<file path="src/rtl/system_widths_pkg.sv">
// System-wide bus widths shared by the MIU, its arbiter and the requesters.
package system_widths_pkg;
  localparam int ADDR_W = 16;
  localparam int DATA_W = 8;
endpackage

</file>
<file path="src/rtl/rr_arbiter.sv">
// Combinational round-robin pick: first requester at or after ptr_i, wrapping modulo N.
module rr_arbiter #(
  parameter int N = 3
) (
  input  logic [N-1:0]         req_i,
  input  logic [$clog2(N)-1:0] ptr_i,
  output logic [$clog2(N)-1:0] gnt_idx_o,
  output logic                 any_req_o
);
  localparam int IW = $clog2(N);

  logic [IW:0] cand;

  assign any_req_o = |req_i;

  // Walk the search order backwards so the requester closest to ptr_i is written last and wins.
  always_comb begin
    gnt_idx_o = '0;
    cand      = '0;
    for (int k = N - 1; k >= 0; k--) begin
      cand = {1'b0, ptr_i} + (IW + 1)'(k);
      if (cand >= (IW + 1)'(N)) cand = cand - (IW + 1)'(N);
      if (req_i[cand[IW-1:0]]) gnt_idx_o = cand[IW-1:0];
    end
  end
endmodule

</file>
<file path="src/rtl/miu_arbiter.sv">
// Shares the single MIU request port between NUM_REQ requesters, round-robin,
// one transaction in flight; responses are routed back to the winner only.
module miu_arbiter
  import system_widths_pkg::*;
#(
  parameter int NUM_REQ = 3
) (
  input  logic                           clk,
  input  logic                           resetN,
  input  logic [NUM_REQ-1:0]             rq_req,
  input  logic [NUM_REQ-1:0]             rq_we,
  input  logic [NUM_REQ-1:0][ADDR_W-1:0] rq_addr,
  input  logic [NUM_REQ-1:0][DATA_W-1:0] rq_write,
  output logic [NUM_REQ-1:0]             rq_done,
  output logic [DATA_W-1:0]              rq_read,
  output logic                           m_req,
  output logic                           m_we,
  output logic [ADDR_W-1:0]              m_addr,
  output logic [DATA_W-1:0]              m_write,
  input  logic                           m_done,
  input  logic [DATA_W-1:0]              m_read,
  output logic                           busy,
  output logic [$clog2(NUM_REQ)-1:0]     grant_id
);
  localparam int IW = $clog2(NUM_REQ);

  // Handshake: rq_req is a level held until the requester's 1-cycle rq_done; m_req and m_done
  // are 1-cycle pulses with exactly one MIU transaction outstanding between them.
  typedef enum logic [1:0] {IDLE, ISSUE, WAIT, DONE} arb_state_t;

  arb_state_t          state_q, state_d;
  logic [IW-1:0]       rr_ptr_q, rr_ptr_d;
  logic [IW-1:0]       grant_q, grant_d;
  logic                m_req_q, m_req_d;
  logic                m_we_q, m_we_d;
  logic [ADDR_W-1:0]   m_addr_q, m_addr_d;
  logic [DATA_W-1:0]   m_write_q, m_write_d;
  logic [NUM_REQ-1:0]  rq_done_q, rq_done_d;
  logic [DATA_W-1:0]   rq_read_q, rq_read_d;
  logic [IW-1:0]       win_idx;
  logic                any_req;

  rr_arbiter #(.N(NUM_REQ)) u_rr (
    .req_i    (rq_req),
    .ptr_i    (rr_ptr_q),
    .gnt_idx_o(win_idx),
    .any_req_o(any_req)
  );

  always_comb begin
    state_d   = state_q;
    rr_ptr_d  = rr_ptr_q;
    grant_d   = grant_q;
    m_req_d   = 1'b0;
    m_we_d    = m_we_q;
    m_addr_d  = m_addr_q;
    m_write_d = m_write_q;
    rq_done_d = '0;
    rq_read_d = rq_read_q;
    case (state_q)
      IDLE: begin
        // Capture the winner's request so later changes on its rq_* lines cannot leak through.
        if (any_req) begin
          grant_d   = win_idx;
          m_we_d    = rq_we[win_idx];
          m_addr_d  = rq_addr[win_idx];
          m_write_d = rq_write[win_idx];
          m_req_d   = 1'b1;
          state_d   = ISSUE;
        end
      end
      ISSUE: state_d = WAIT;
      WAIT: begin
        if (m_done) begin
          rq_done_d[grant_q] = 1'b1;
          if (!m_we_q) rq_read_d = m_read;
          rr_ptr_d = (grant_q == IW'(NUM_REQ - 1)) ? '0 : grant_q + 1'b1;
          state_d  = DONE;
        end
      end
      DONE: state_d = IDLE;
      default: state_d = IDLE;
    endcase
  end

  always_ff @(posedge clk) begin
    if (!resetN) begin
      state_q   <= IDLE;
      rr_ptr_q  <= '0;
      grant_q   <= '0;
      m_req_q   <= 1'b0;
      m_we_q    <= 1'b0;
      m_addr_q  <= '0;
      m_write_q <= '0;
      rq_done_q <= '0;
      rq_read_q <= '0;
    end else begin
      state_q   <= state_d;
      rr_ptr_q  <= rr_ptr_d;
      grant_q   <= grant_d;
      m_req_q   <= m_req_d;
      m_we_q    <= m_we_d;
      m_addr_q  <= m_addr_d;
      m_write_q <= m_write_d;
      rq_done_q <= rq_done_d;
      rq_read_q <= rq_read_d;
    end
  end

  assign rq_done  = rq_done_q;
  assign rq_read  = rq_read_q;
  assign m_req    = m_req_q;
  assign m_we     = m_we_q;
  assign m_addr   = m_addr_q;
  assign m_write  = m_write_q;
  assign busy     = (state_q != IDLE);
  assign grant_id = grant_q;
endmodule

</file>
<file path="config.mk">
export PLATFORM = ihp-sg13g2
export DESIGN_NAME = miu_arbiter
export DESIGN_NICKNAME = d
export VERILOG_FILES = /design/src/rtl/system_widths_pkg.sv /design/src/rtl/rr_arbiter.sv /design/src/rtl/miu_arbiter.sv
export SDC_FILE = /design/constraint.sdc
export NUM_CORES = 1
export LEC_CHECK = 0
export ABC_AREA = 1
export BUFFER_PORTS_ARGS = -buffer_cell sg13g2_buf_1
export CORE_AREA = 22 22 138 141
export DETAILED_ROUTE_END_ITERATION = 8
export DIE_AREA = 0 0 160 163
export PLACE_DENSITY = 0.72
export SLEW_MARGIN = 10
export SYNTH_ARGS = -nofsm -noshare
export SYNTH_HDL_FRONTEND = slang
export SYNTH_SLANG_ARGS = --single-unit
</file>
<file path="constraint.sdc">
create_clock -name clk -period 1.2 [get_ports clk]
set_input_delay 0.24 -clock clk [delete_from_list [all_inputs] [get_ports clk]]
set_output_delay 0.24 -clock clk [all_outputs]
set_load 0.02 [all_outputs]
</file>
Word-level counts from Yosys, hierarchy flattened --
Index checks and enable logic that the tools add are counted.
Operators by class: equal/unequal tests 6, reductions and logical operators 10, magnitude comparators 9, $add $sub $neg 6, bitwise gates (word level) 1, mux-type cells 25
Operators with widths (count):
- 16-bit binary-select mux with 2-bit select | 1
- 2-bit 2-to-1 mux | 9
- 8-bit binary-select mux with 2-bit select | 1
- 16-bit 2-to-1 mux | 1
- 2-bit by 3-bit less-than comparator with 1-bit output (second input constant) | 5
- 1-bit binary-select mux with 2-bit select | 4
- 8-bit 2-to-1 mux | 1
- 2-bit one-hot mux with 4 select lines | 1
- 2-bit AND reduction | 4
- 2-bit == test (second input constant) | 3
- 3-bit by 2-bit greater-or-equal comparator with 1-bit output (second input constant) | 2
- 1-bit 2-to-1 mux | 6
- 3-bit AND reduction | 2
- 2-bit subtractor (second input constant) | 3
- 2-bit inequality test (second input constant) | 2
- 2-bit by 1-bit adder with 3-bit output (second input constant) | 1
- 2-bit by 2-bit adder with 3-bit output (second input constant) | 1
- 3-bit OR reduction | 1
- 2-bit by 1-bit adder with 2-bit output (second input constant) | 1
- 1-bit demux with 2-bit select | 1
- 2-bit by 1-bit == test with 1-bit output (second input constant) | 1
- 2-bit by 1-bit greater-or-equal comparator with 1-bit output (second input constant) | 1
- 2-bit greater-or-equal comparator (second input constant) | 1
- 2-bit zero test | 1
- other kinds (3) | 3
Storage, ports and cells: bits in registers 43, input port bits 89

Longest topological paths before layout --
Gate-level depths: netlist of run 1.
depth in word-level cells 10, gate-level depth with buffers 10, mapped depth without buffers 9

Modules after synthesis --
From an unflattened synthesis of run 1, not the netlist that was laid out.
Unflattened totals: cell total of the unflattened synthesis 326, area, all modules 4517.9 sq um
Modules (own cells, without submodules):
- miu_arbiter | area each 4414.4 sq um, sequential area each 2106.5 sq um, times used 1, cells each 314
- rr_arbiter | area each 103.4 sq um, sequential area each 0.0 sq um, times used 1, cells each 12

Worst setup path after synthesis of run 1 --
Ideal clock, no wire load.
kind input-to-reg, start point input rq_req[2], end point register m_addr_q[15], in the netlist m_addr[15], data arrival time 0.884 ns, setup slack 0.197 ns, stages 7, path buffers 2, required time 1.082 ns, cells stage by stage nand3_1 > buf_4 > nand3_1 > nand2_2 > buf_8 > nor3_2 > nor2b_2
Between the ends: cells in the longest elaborated chain, start to end 7, elaborated cells between the ends (all ways) 13, classes of those cells mux: 11; reduce/logical: 2
Ends and longest elaborated chain:
- from (decl) | RTL line miu_arbiter.sv:10 | input logic [NUM_REQ-1:0] rq_req,
- 1-bit binary-select mux with 2-bit select | RTL line rr_arbiter.sv:23 | if (req_i[cand[IW-1:0]]) gnt_idx_o = cand[IW-1:0];
- 1-bit 2-to-1 mux (not written as such) | RTL line rr_arbiter.sv:23
- 2-bit 2-to-1 mux (3 in a row) | RTL line rr_arbiter.sv:23
- 16-bit binary-select mux with 2-bit select | RTL line miu_arbiter.sv:66 | m_addr_d = rq_addr[win_idx];
- 16-bit 2-to-1 mux (not written as such) | RTL line miu_arbiter.sv:66
- to (signal assigned) | RTL line miu_arbiter.sv:103 | m_addr_q <= m_addr_d;
- to (decl) | RTL line miu_arbiter.sv:36 | logic [ADDR_W-1:0] m_addr_q, m_addr_d;
Parallel ways exist; a longest one is shown, timed or not. The select of a mux whose other input is x is not followed. A chain may end at the register's enable or synchronous reset.

Worst setup path after layout of run 1 --
start point register rr_ptr_q[1], end point register m_addr_q[1], in the netlist m_addr[1]
Between the ends: cells in the longest elaborated chain, start to end 10, elaborated cells between the ends (all ways) 22, classes of those cells add/sub: 5; order compare: 3; mux: 14
Ends and longest elaborated chain:
- from (decl) | RTL line miu_arbiter.sv:32 | logic [IW-1:0] rr_ptr_q, rr_ptr_d;
- from (signal assigned) | RTL line miu_arbiter.sv:99 | rr_ptr_q <= rr_ptr_d;
- 2-bit by 2-bit adder with 3-bit output | RTL line rr_arbiter.sv:21 | cand = {1'b0, ptr_i} + (IW + 1)'(k);
- 3-bit by 2-bit greater-or-equal comparator with 1-bit output / 2-bit subtractor (equally long branches) | RTL line rr_arbiter.sv:22 | if (cand >= (IW + 1)'(N)) cand = cand - (IW + 1)'(N);
- 2-bit 2-to-1 mux | RTL line rr_arbiter.sv:22
- 1-bit binary-select mux with 2-bit select | RTL line rr_arbiter.sv:23
- 1-bit 2-to-1 mux (not written as such) | RTL line rr_arbiter.sv:23
- 2-bit 2-to-1 mux (2 in a row) | RTL line rr_arbiter.sv:23
- 2-bit 2-to-1 mux (*) | RTL line rr_arbiter.sv:23
- 16-bit binary-select mux with 2-bit select (*) | RTL line miu_arbiter.sv:66
- 16-bit 2-to-1 mux (not written as such) (*) | RTL line miu_arbiter.sv:66
Mark *: on every way between the ends. The rest lies on a longest branch, timed or not. The select of a mux whose other input is x is not followed.

==> results of run 1 <==
==> sequential cells by signal (all words and copies together), names as in the netlist <==
register / cells
m_addr: 16
rq_read: 8
state_q: 2
m_req: 1
m_we: 1
rr_ptr_q: 2
grant_id: 2
rq_done: 3
m_write: 8
==> power breakdown <==
group / switching [mW] / internal, mW / total [mW]
logic: 0.566 / 0.428 / 0.994
registers: 0.0689 / 2.21 / 2.28
clock network: 0.347 / 0.288 / 0.635
==> repair_timing <==
item / CTS / global route
pin swaps: 1 / 1
resized for setup: 0 / 7
hold buffers: 0 / 0
setup buffers: 2 / 0
setup endpoints to repair: 6 / 17
==> cells in the mapped netlist (all sizes together) <==
cell and count:
nor2b 68, dfrbpq 43, nand2 28, inv 27, nand3 23, nor2 23, o21ai 21, a21oi 20
nor3 17, a22oi 16, buf 16, nand2b 11, tiehi 1
==> cell type report <==
cell class / instances / area, µm²
clock buffer: 9 / 131
clock inverter: 5 / 27.2
fill: 848 / 7350
inverter: 27 / 160
multi-input combinational: 227 / 2170
sequential: 43 / 2110
tie: 43 / 312
timing repair buffer: 169 / 1300
==> metal layers <==
layer | global-route usage, % | share of wire, %
Metal5 | 0 | 0
Metal4 | 0 | 1.4
Metal3 | 10.6 | 46
Metal2 | 16.0 | 53
==> logic make-up (layout without fill, tap and decap cells) <==
family | Yosys count | in the layout
simple gates | 170 | 170
flops | 43 | 43
compound gates | 57 | 57
other cells | 1 | 43
buf+inv | 43 | 210
==> worst register-to-register path: stages, from the launching register on <==
cell and delay (ns):
dfrbpq_2 0.21, nand3_1 0.19, buf_1 0.12, nand3_1 0.05, nand2_2 0.08, buf_1 0.14, nor3_2 0.14, nor2b_2 0.05
==> metrics by stage <==
stage / util (%) / setup WS (ns) / area [µm²]
global placement: 44.4 / -0.00228 / 6010
global route: 45.8 / 0.0119 / 6210
CTS: 45.6 / 0.0497 / 6190
floorplan: - / 0.197 / 4930
detailed placement: 44.4 / -0.0865 / 6010
finish: 45.8 / 0.0959 / 6210
==> worst paths after layout <==
path / startpoint / to / slack, ns / cells past startpoint
max: rr_ptr_q[1]$_SDFFE_PN0P_ / m_addr[1]$_SDFFE_PN0P_ / 0.1 / 7
min: m_read[7] / rq_read[7]$_SDFFE_PN0P_ / 0.22 / 3
max reg2reg: rr_ptr_q[1]$_SDFFE_PN0P_ / m_addr[1]$_SDFFE_PN0P_ / 0.1 / 7
min reg2reg: rq_read[3]$_SDFFE_PN0P_ / rq_read[3]$_SDFFE_PN0P_ / 0.29 / 2
==> layout by cell type, fill, tap and decap left out, drive strengths merged <==
master | netlist | final
dfrbpq | 43 | 43
nand2b | 11 | 11
a21oi | 20 | 20
nand3 | 23 | 23
nor3 | 17 | 17
a22oi | 16 | 16
nor2b | 68 | 68
inv | 27 | 32
buf | 16 | 178
nor2 | 23 | 23
o21ai | 21 | 21
tiehi | 1 | 43
nand2 | 28 | 28
==> flow_summary.toml, run 1 <==
[routing]
metal3_length_um = 5640
ant_nets = 0
first_pass_iters = 4
wl_per_cell_um = 23.6
totalWireLength_um = 12400
vias = 2606
metal4_length_um = 167
wl_metal2_um = 6560
vias_per_cell = 4.98
drc_errors = 0
dr.first_iter.drc_count = 71

[die]
taps = 0
die_h_um = 163
die_area_um2 = 26100
core-area_um2 = 13600
ios = 129
row_count = 31
die-width_um = 160
start_util_pct = 34.1

[cells_and_area]
area_growth_pct = 34.2
drive_gt1_share_pct = 12.2
final_cell_count_no_fill = 523
layout.nets = 609
antenna_cells = 0

[synthesis]
ys_seq_area_share_pct = 45.5
synth_comb_area_leader = "simple AND/OR/NAND/NOR gates"
yosys.area.top_type_share_pct = 45.5
synth_compound_area_share_pct = 11.9
yosysWarnings = 1
yosys-top-cells-area = "dfrbpq_1 (46%), nor2b_1 (11%), nand3_1 (4.5%)"
synthSimpleGateAreaFrac_pct = 34.7
ys_seq_elements = 43
synth_top_area_cell = "dfrbpq_1"
synth-xor-area-share_pct = 0
synth_area_um2 = 4630
syn_avg_cell_area_um2 = 14.7
muxShareOfSynthArea_pct = 0
synthCells = 314
synthDistinctLibCells = 24

[clocking]
clkLatencyLatePin_ns = 0.23
tritoncts = "done"
cts_sinks = 43
cts-htree-levels = 3
clk_pin_slew_worst_paths_ns = 0.05
clockRootBuffer = "buf_4"
cts_buffer_depth = 2
numCtsBuffers = 9

[power_and_ir_drop]
p_leak_nw = 482
p_per_area_nw_per_um2 = 630
ir_drop_v = 0.00654
power_mw = 3.91

[worst_setup_path]
crit_type = "flop to flop"
critPathArrivalTime_ns = 1.23
cp_top_family = "simple AND/OR/NAND/NOR gates"
crit_path_top_delay_cell = "dfrbpq_2"
path_max_fanout = 4
worstSetupEndpointType = "flop"
crit_chain = "nand3_1 > buf_1 > nand3_1 > nand2_2 > buf_1 > nor3_2 > nor2b_2"
slowest_delay_ns = 0.21
critical_path.startpoint_type = "flop"
cp_data_required_time_ns = 1.32
crit_buf_inv = 2

[timing]
timing.fmax_ghz = 0.906
slew_headroom_pct = 92.1
tightest_slew_ns = 0.198
period_minus_slack_ns = 1.10
setup_viol = 0
holdWs_ns = 0.218
fanout_violations = 0
clock-skew-final_ns = 0.00740
finalHoldViolCount = 0
rsz0062_at_grt = "false"
slew_viol_final = 0
min_period_over_period_pct = 92.0
setup-tns-final_ns = 0

[placement]
dp_hpwl_um = 10500
dp_cells = 507
gp_congestion = 0.578
numPortBuffers = 128

[global_routing]
grt_usage_pct = 6.47
grt_pass1_vias = 2766
overflow = 0
grt_pass1_wl_um = 18600
grt_max_degree = 9
antenna_found_initial = 0

[run_status]
status = "completed"

[hold_path]
hold_class = "input pin to flop"

[job]
max_cap_viol_count = 0
Power figures use the tool's default switching activity.
==> inputs of run 2 (changes only) <==
Settings changed: RECOVER_POWER set to 25.
==> run 2 against run 1 <==
Sequential share of layout area is essentially flat. Clock power about the same. Count of clock-buffer cells in the layout stayed put. Routed wire length about the same. Die area unchanged. Final cell count stayed put. Design area barely moved. Total power is essentially flat. Setup slack barely moved. Combinational power is 0.4% lower. Register-to-register slack hardly changed. Core utilization hardly changed. Largest power group unchanged.
==> flow_summary.toml, run 2 (synthesized netlist as in run 1, its figures left out) <==
[run_status]
status = "completed"

[die]
core-area_um2 = 13600
start_util_pct = 34.1
die_area_um2 = 26100
ios = 129
die-width_um = 160
row_count = 31
die_h_um = 163
taps = 0

[cells_and_area]
fillers = 850
area_growth_pct = 34.0
antenna_cells = 0
layout.nets = 609
largest_reg_flops = 16
final_common_cell = "buf_1"
layout_common_cells = "buf_1 (157), nor2b_1 (56), tiehi (43)"
final_area_um2 = 6200
final_cell_count_no_fill = 523
drive_gt1_share_pct = 11.9

[power_and_ir_drop]
p_int_mw = 2.93
p_sw_mw = 0.979
p_leak_nw = 482
pwr-share-seq_pct = 58.4
clkPwrFrac_pct = 16.3
ir_drop_v = 0.00654
p_sw_share_pct = 25.1
p_per_area_nw_per_um2 = 630
p_comb_share_pct = 25.3

[placement]
postPlaceCellArea_um2 = 6010
dp_hpwl_um = 10500
dp_cells = 507
gp_congestion = 0.578
numPortBuffers = 128

[clocking]
cts_buffer_depth = 2
cts-htree-levels = 3
clockRootBuffer = "buf_4"
clk_pin_slew_worst_paths_ns = 0.05
cts_hold_buf = 0
numCtsBuffers = 9
tritoncts = "done"
cts_sinks = 43
clkLatencyLatePin_ns = 0.23

[timing]
timing.fmax_ghz = 0.905
min_period_over_period_pct = 92.0
slew_headroom_pct = 92.1
clock-skew-final_ns = 0.00739
setup_viol = 0
fanout_violations = 0
rsz0062_at_grt = "false"
slew_viol_final = 0
tightest_slew_ns = 0.198
finalHoldViolCount = 0
period_minus_slack_ns = 1.10

[worst_setup_path]
crit_type = "flop to flop"
crit_path_top_delay_cell = "dfrbpq_2"
critPathArrivalTime_ns = 1.23
worstSetupEndpointType = "flop"
crit_chain = "nand3_1 > buf_1 > nand3_1 > nand2_2 > buf_1 > nor3_2 > nor2b_2"
cp_top_family = "simple AND/OR/NAND/NOR gates"
crit_buf_inv = 2
critical_path.startpoint_type = "flop"
slowest_delay_ns = 0.21
path_max_fanout = 4
cp_data_required_time_ns = 1.32

[routing]
vias_per_cell = 4.98
first_pass_iters = 4
drc_errors = 0
wl_per_cell_um = 23.6
dr.first_iter.drc_count = 73
vias = 2604
ant_nets = 0
totalWireLength_um = 12400

[global_routing]
grt_pass1_vias = 2766
grt_max_degree = 9
grt_pass1_wl_um = 18600
antenna_found_initial = 0
grt_usage_pct = 6.47
overflow = 0

[hold_path]
hold_class = "input pin to flop"

[job]
max_cap_viol_count = 0
run 2: routing by layer:
layer   vias up  track usage [%]  routed length [µm]
Metal5        -                0                   0
Metal4        0                0                 215
Metal3       48             10.6                5640
Metal2     1127             16.0                6510
Metal1     1429                -                   -
run 2: power groups by stage:
stage               logic, mW  registers (mW)  clock network (mW)
floorplan               0.535            2.41                   0
global placement        0.980            2.30                   0
detailed placement      0.994            2.31                   0
CTS                     0.997            2.28               0.664
global route             1.10            2.30               0.720
finish                  0.990            2.28               0.636
run 2: worst paths after layout:
| kind | slack, ns | start | to | cells past startpoint |
|---|---|---|---|---|
| worst min register to register | 0.29 | rq_read[3]$_SDFFE_PN0P_ | rq_read[3]$_SDFFE_PN0P_ | 2 |
| worst min-delay path | 0.22 | m_read[7] | rq_read[7]$_SDFFE_PN0P_ | 3 |
| worst max-delay path | 0.1 | rr_ptr_q[1]$_SDFFE_PN0P_ | m_addr[1]$_SDFFE_PN0P_ | 7 |
| worst max register to register | 0.1 | rr_ptr_q[1]$_SDFFE_PN0P_ | m_addr[1]$_SDFFE_PN0P_ | 7 |
run 2: worst reg2reg max path: cells and delay by family, from the launching register on:
family	cells	stage delay [ns]
and+or+nand+nor	5	0.51
buffers and inverters	2	0.26
DFF	1	0.21
run 2: metrics by stage:
| stage | util (%) | TNS, ns | total power [mW] | setup slack [ns] | hold slack, ns |
|---|---|---|---|---|---|
| 2_1_floorplan | - | 0 | 2.95 | 0.197 | 0.272 |
| 3_3_place_gp | 44.4 | -0.00547 | 3.28 | -0.00228 | 0.276 |
| 3_5_place_dp | 44.4 | -1.32 | 3.30 | -0.0865 | 0.280 |
| 4_1_cts | 45.6 | 0 | 3.94 | 0.0497 | 0.206 |
| 5_1_grt | 45.8 | 0 | 4.11 | 0.0119 | 0.195 |
| 6_report | 45.8 | 0 | 3.91 | 0.0955 | 0.218 |
run 2: cell type report:
cell class	instances	area [µm²]	share of cell area (%)
clock inverter	5	27.2	0.439
tie	43	312	5.03
multi-input combinational	227	2160	34.9
timing repair buffer	169	1300	20.9
clock buffer	9	131	2.11
inverter	27	160	2.57
sequential	43	2110	34.0
run 2: timing repair:
| action | CTS | global route |
|---|---|---|
| pin swaps | 1 | 1 |
| endpoints found under the setup margin | 6 | 17 |
| setup buffers | 2 | 0 |
| gates resized for setup | 0 | 7 |
==> inputs of run 3 (changes only) <==
Settings changed: CORE_AREA 22 22 138 141 to 22 22 154 157, DIE_AREA 0 0 160 163 to 0 0 176 179, PLACE_DENSITY 0.72 to 0.6.
==> run 3 against run 2 <==
Critical path depth is 1 higher. Sequential share of layout area increased by 0.29 points. Setup slack gained 0.032 ns. Clock skew down 0.0023 ns. Largest power group unchanged. Register-to-register slack improved by 0.03 ns. Largest cell class unchanged. Via count decreased by 3.0%. Routed wire length increased by 3.9%. Core utilization is 10 points lower. Highest routed layer unchanged.
==> flow_summary.toml, run 3 (synthesized netlist as in run 1, its figures left out) <==
[die]
core-area_um2 = 17400
die_h_um = 179
ios = 129
row_count = 35
start_util_pct = 26.6
die-width_um = 176
taps = 0
die_area_um2 = 31500

[routing]
totalWireLength_um = 12800
first_pass_iters = 4
metal3_length_um = 5940
vias = 2527
ant_nets = 0
vias_per_cell = 4.88
wl_per_cell_um = 24.8
wl_metal2_um = 6740
metal4_length_um = 166
drc_errors = 0
dr.first_iter.drc_count = 168

[power_and_ir_drop]
power_mw = 3.89
ir_drop_v = 0.00919
p_leak_nw = 715
p_per_area_nw_per_um2 = 634

[global_routing]
grt_max_degree = 9
overflow = 0
grt_pass1_wl_um = 19000
grt_usage_pct = 5.61
antenna_found_initial = 0
grt_pass1_vias = 2734

[worst_setup_path]
reg2reg_depth = 8
r2r_slack_ns = 0.13
r2r-start = "rr_ptr_q[0]$_SDFFE_PN0P_"
crit_type = "flop to flop"
critPathArrivalTime_ns = 1.17
worstSetupEndpointType = "flop"
path_max_fanout = 6
cp_data_required_time_ns = 1.30
timing.rr.end = "m_addr[12]$_SDFFE_PN0P_"
critical_path.startpoint_type = "flop"

[timing]
tightest_slew_ns = 0.192
clock-skew-final_ns = 0.00505
fin_ws_ns = 0.128
slew_viol_final = 0
fanout_violations = 0
holdWs_ns = 0.220
timing.fmax_ghz = 0.932
period_minus_slack_ns = 1.07
finalHoldViolCount = 0
setup_viol = 0
setup-tns-final_ns = 0
rsz0062_at_grt = "false"
min_period_over_period_pct = 89.4
slew_headroom_pct = 92.4

[cells_and_area]
layout.nets = 604
antenna_cells = 0
fin_util_pct = 35.3
final_common_cell = "buf_1"
layout_common_cells = "buf_1 (151), nor2b_1 (58), dfrbpq_1 (43), tiehi (43), inv_1 (27)"
largest_reg_flops = 16
final_area_um2 = 6140
area_growth_pct = 32.7
final_cell_count_no_fill = 518
fillers = 1197
drive_gt1_share_pct = 11.2

[clocking]
tritoncts = "done"
cts_buffer_depth = 2
clk_pin_slew_worst_paths_ns = 0.05
numCtsBuffers = 9
postCtsSetupRepairBufs = 0
cts-htree-levels = 3
clockRootBuffer = "buf_4"
cts_hold_buf = 0
clkLatencyLatePin_ns = 0.23
cts_sinks = 43
cts_resized = 0

[job]
max_cap_viol_count = 0

[placement]
dpl_worst_slack_ns = -0.0184
dp_cells = 502
numPortBuffers = 128
gp_congestion = 0.589
postPlaceCellArea_um2 = 5970
dp_hpwl_um = 11100

[run_status]
status = "completed"

[hold_path]
hp-start = "m_read[2]"
whs_path_depth = 3
hold-path-endpoint = "rq_read[2]$_SDFFE_PN0P_"
hold_class = "input pin to flop"
run 3: cell count changes in the layout (fill, tap and decap cells not counted), sizes merged:
cell  delta
buf      -5
run 3: how the worst max path moves through the flow:
stage	startpoint	endpoint	slack, ns	cells past startpoint
after CTS	rr_ptr_q[1]$_SDFFE_PN0P_	m_addr[12]$_SDFFE_PN0P_	0.06	7
after detailed placement	rq_req[2]	m_addr[12]$_SDFFE_PN0P_	-0.02	8
after floorplan	rq_req[2]	m_addr[15]$_SDFFE_PN0P_	0.20	7
after global placement	rq_req[2]	m_addr[7]$_SDFFE_PN0P_	0.04	8
after global routing	state_q[0]$_SDFFE_PN0P_	m_write[5]$_SDFFE_PN0P_	0.02	7
final	rr_ptr_q[0]$_SDFFE_PN0P_	m_addr[12]$_SDFFE_PN0P_	0.13	8
run 3: where the power goes:
part,internal (mW),switching [mW],total (mW)
logic,0.421,0.573,0.994
clock network,0.288,0.329,0.618
registers,2.21,0.0676,2.28
total,2.92,0.969,3.89
run 3: cell type report:
cell class / instances / area (µm²) / area share [%]
sequential: 43 / 2110 / 34.3
tie: 43 / 312 / 5.08
inverter: 27 / 160 / 2.60
timing repair buffer: 164 / 1250 / 20.4
multi-input combinational: 227 / 2150 / 35.1
clock buffer: 9 / 131 / 2.13
clock inverter: 5 / 27.2 / 0.443
run 3: worst max-delay path, cell delays in order, from the launching register on:
cell and delay (ns):
dfrbpq_1 0.22, inv_2 0.04, nand3_1 0.05, buf_2 0.09
nand3_1 0.09, nand2_2 0.10, buf_1 0.17, o21ai_1 0.09
a21oi_1 0.09
run 3: routing by layer:
metal   global-route usage [%]  part of all wire, %
Metal5                       0                    0
Metal2                    13.6                   52
Metal3                    9.33                   46
Metal4                       0                  1.3
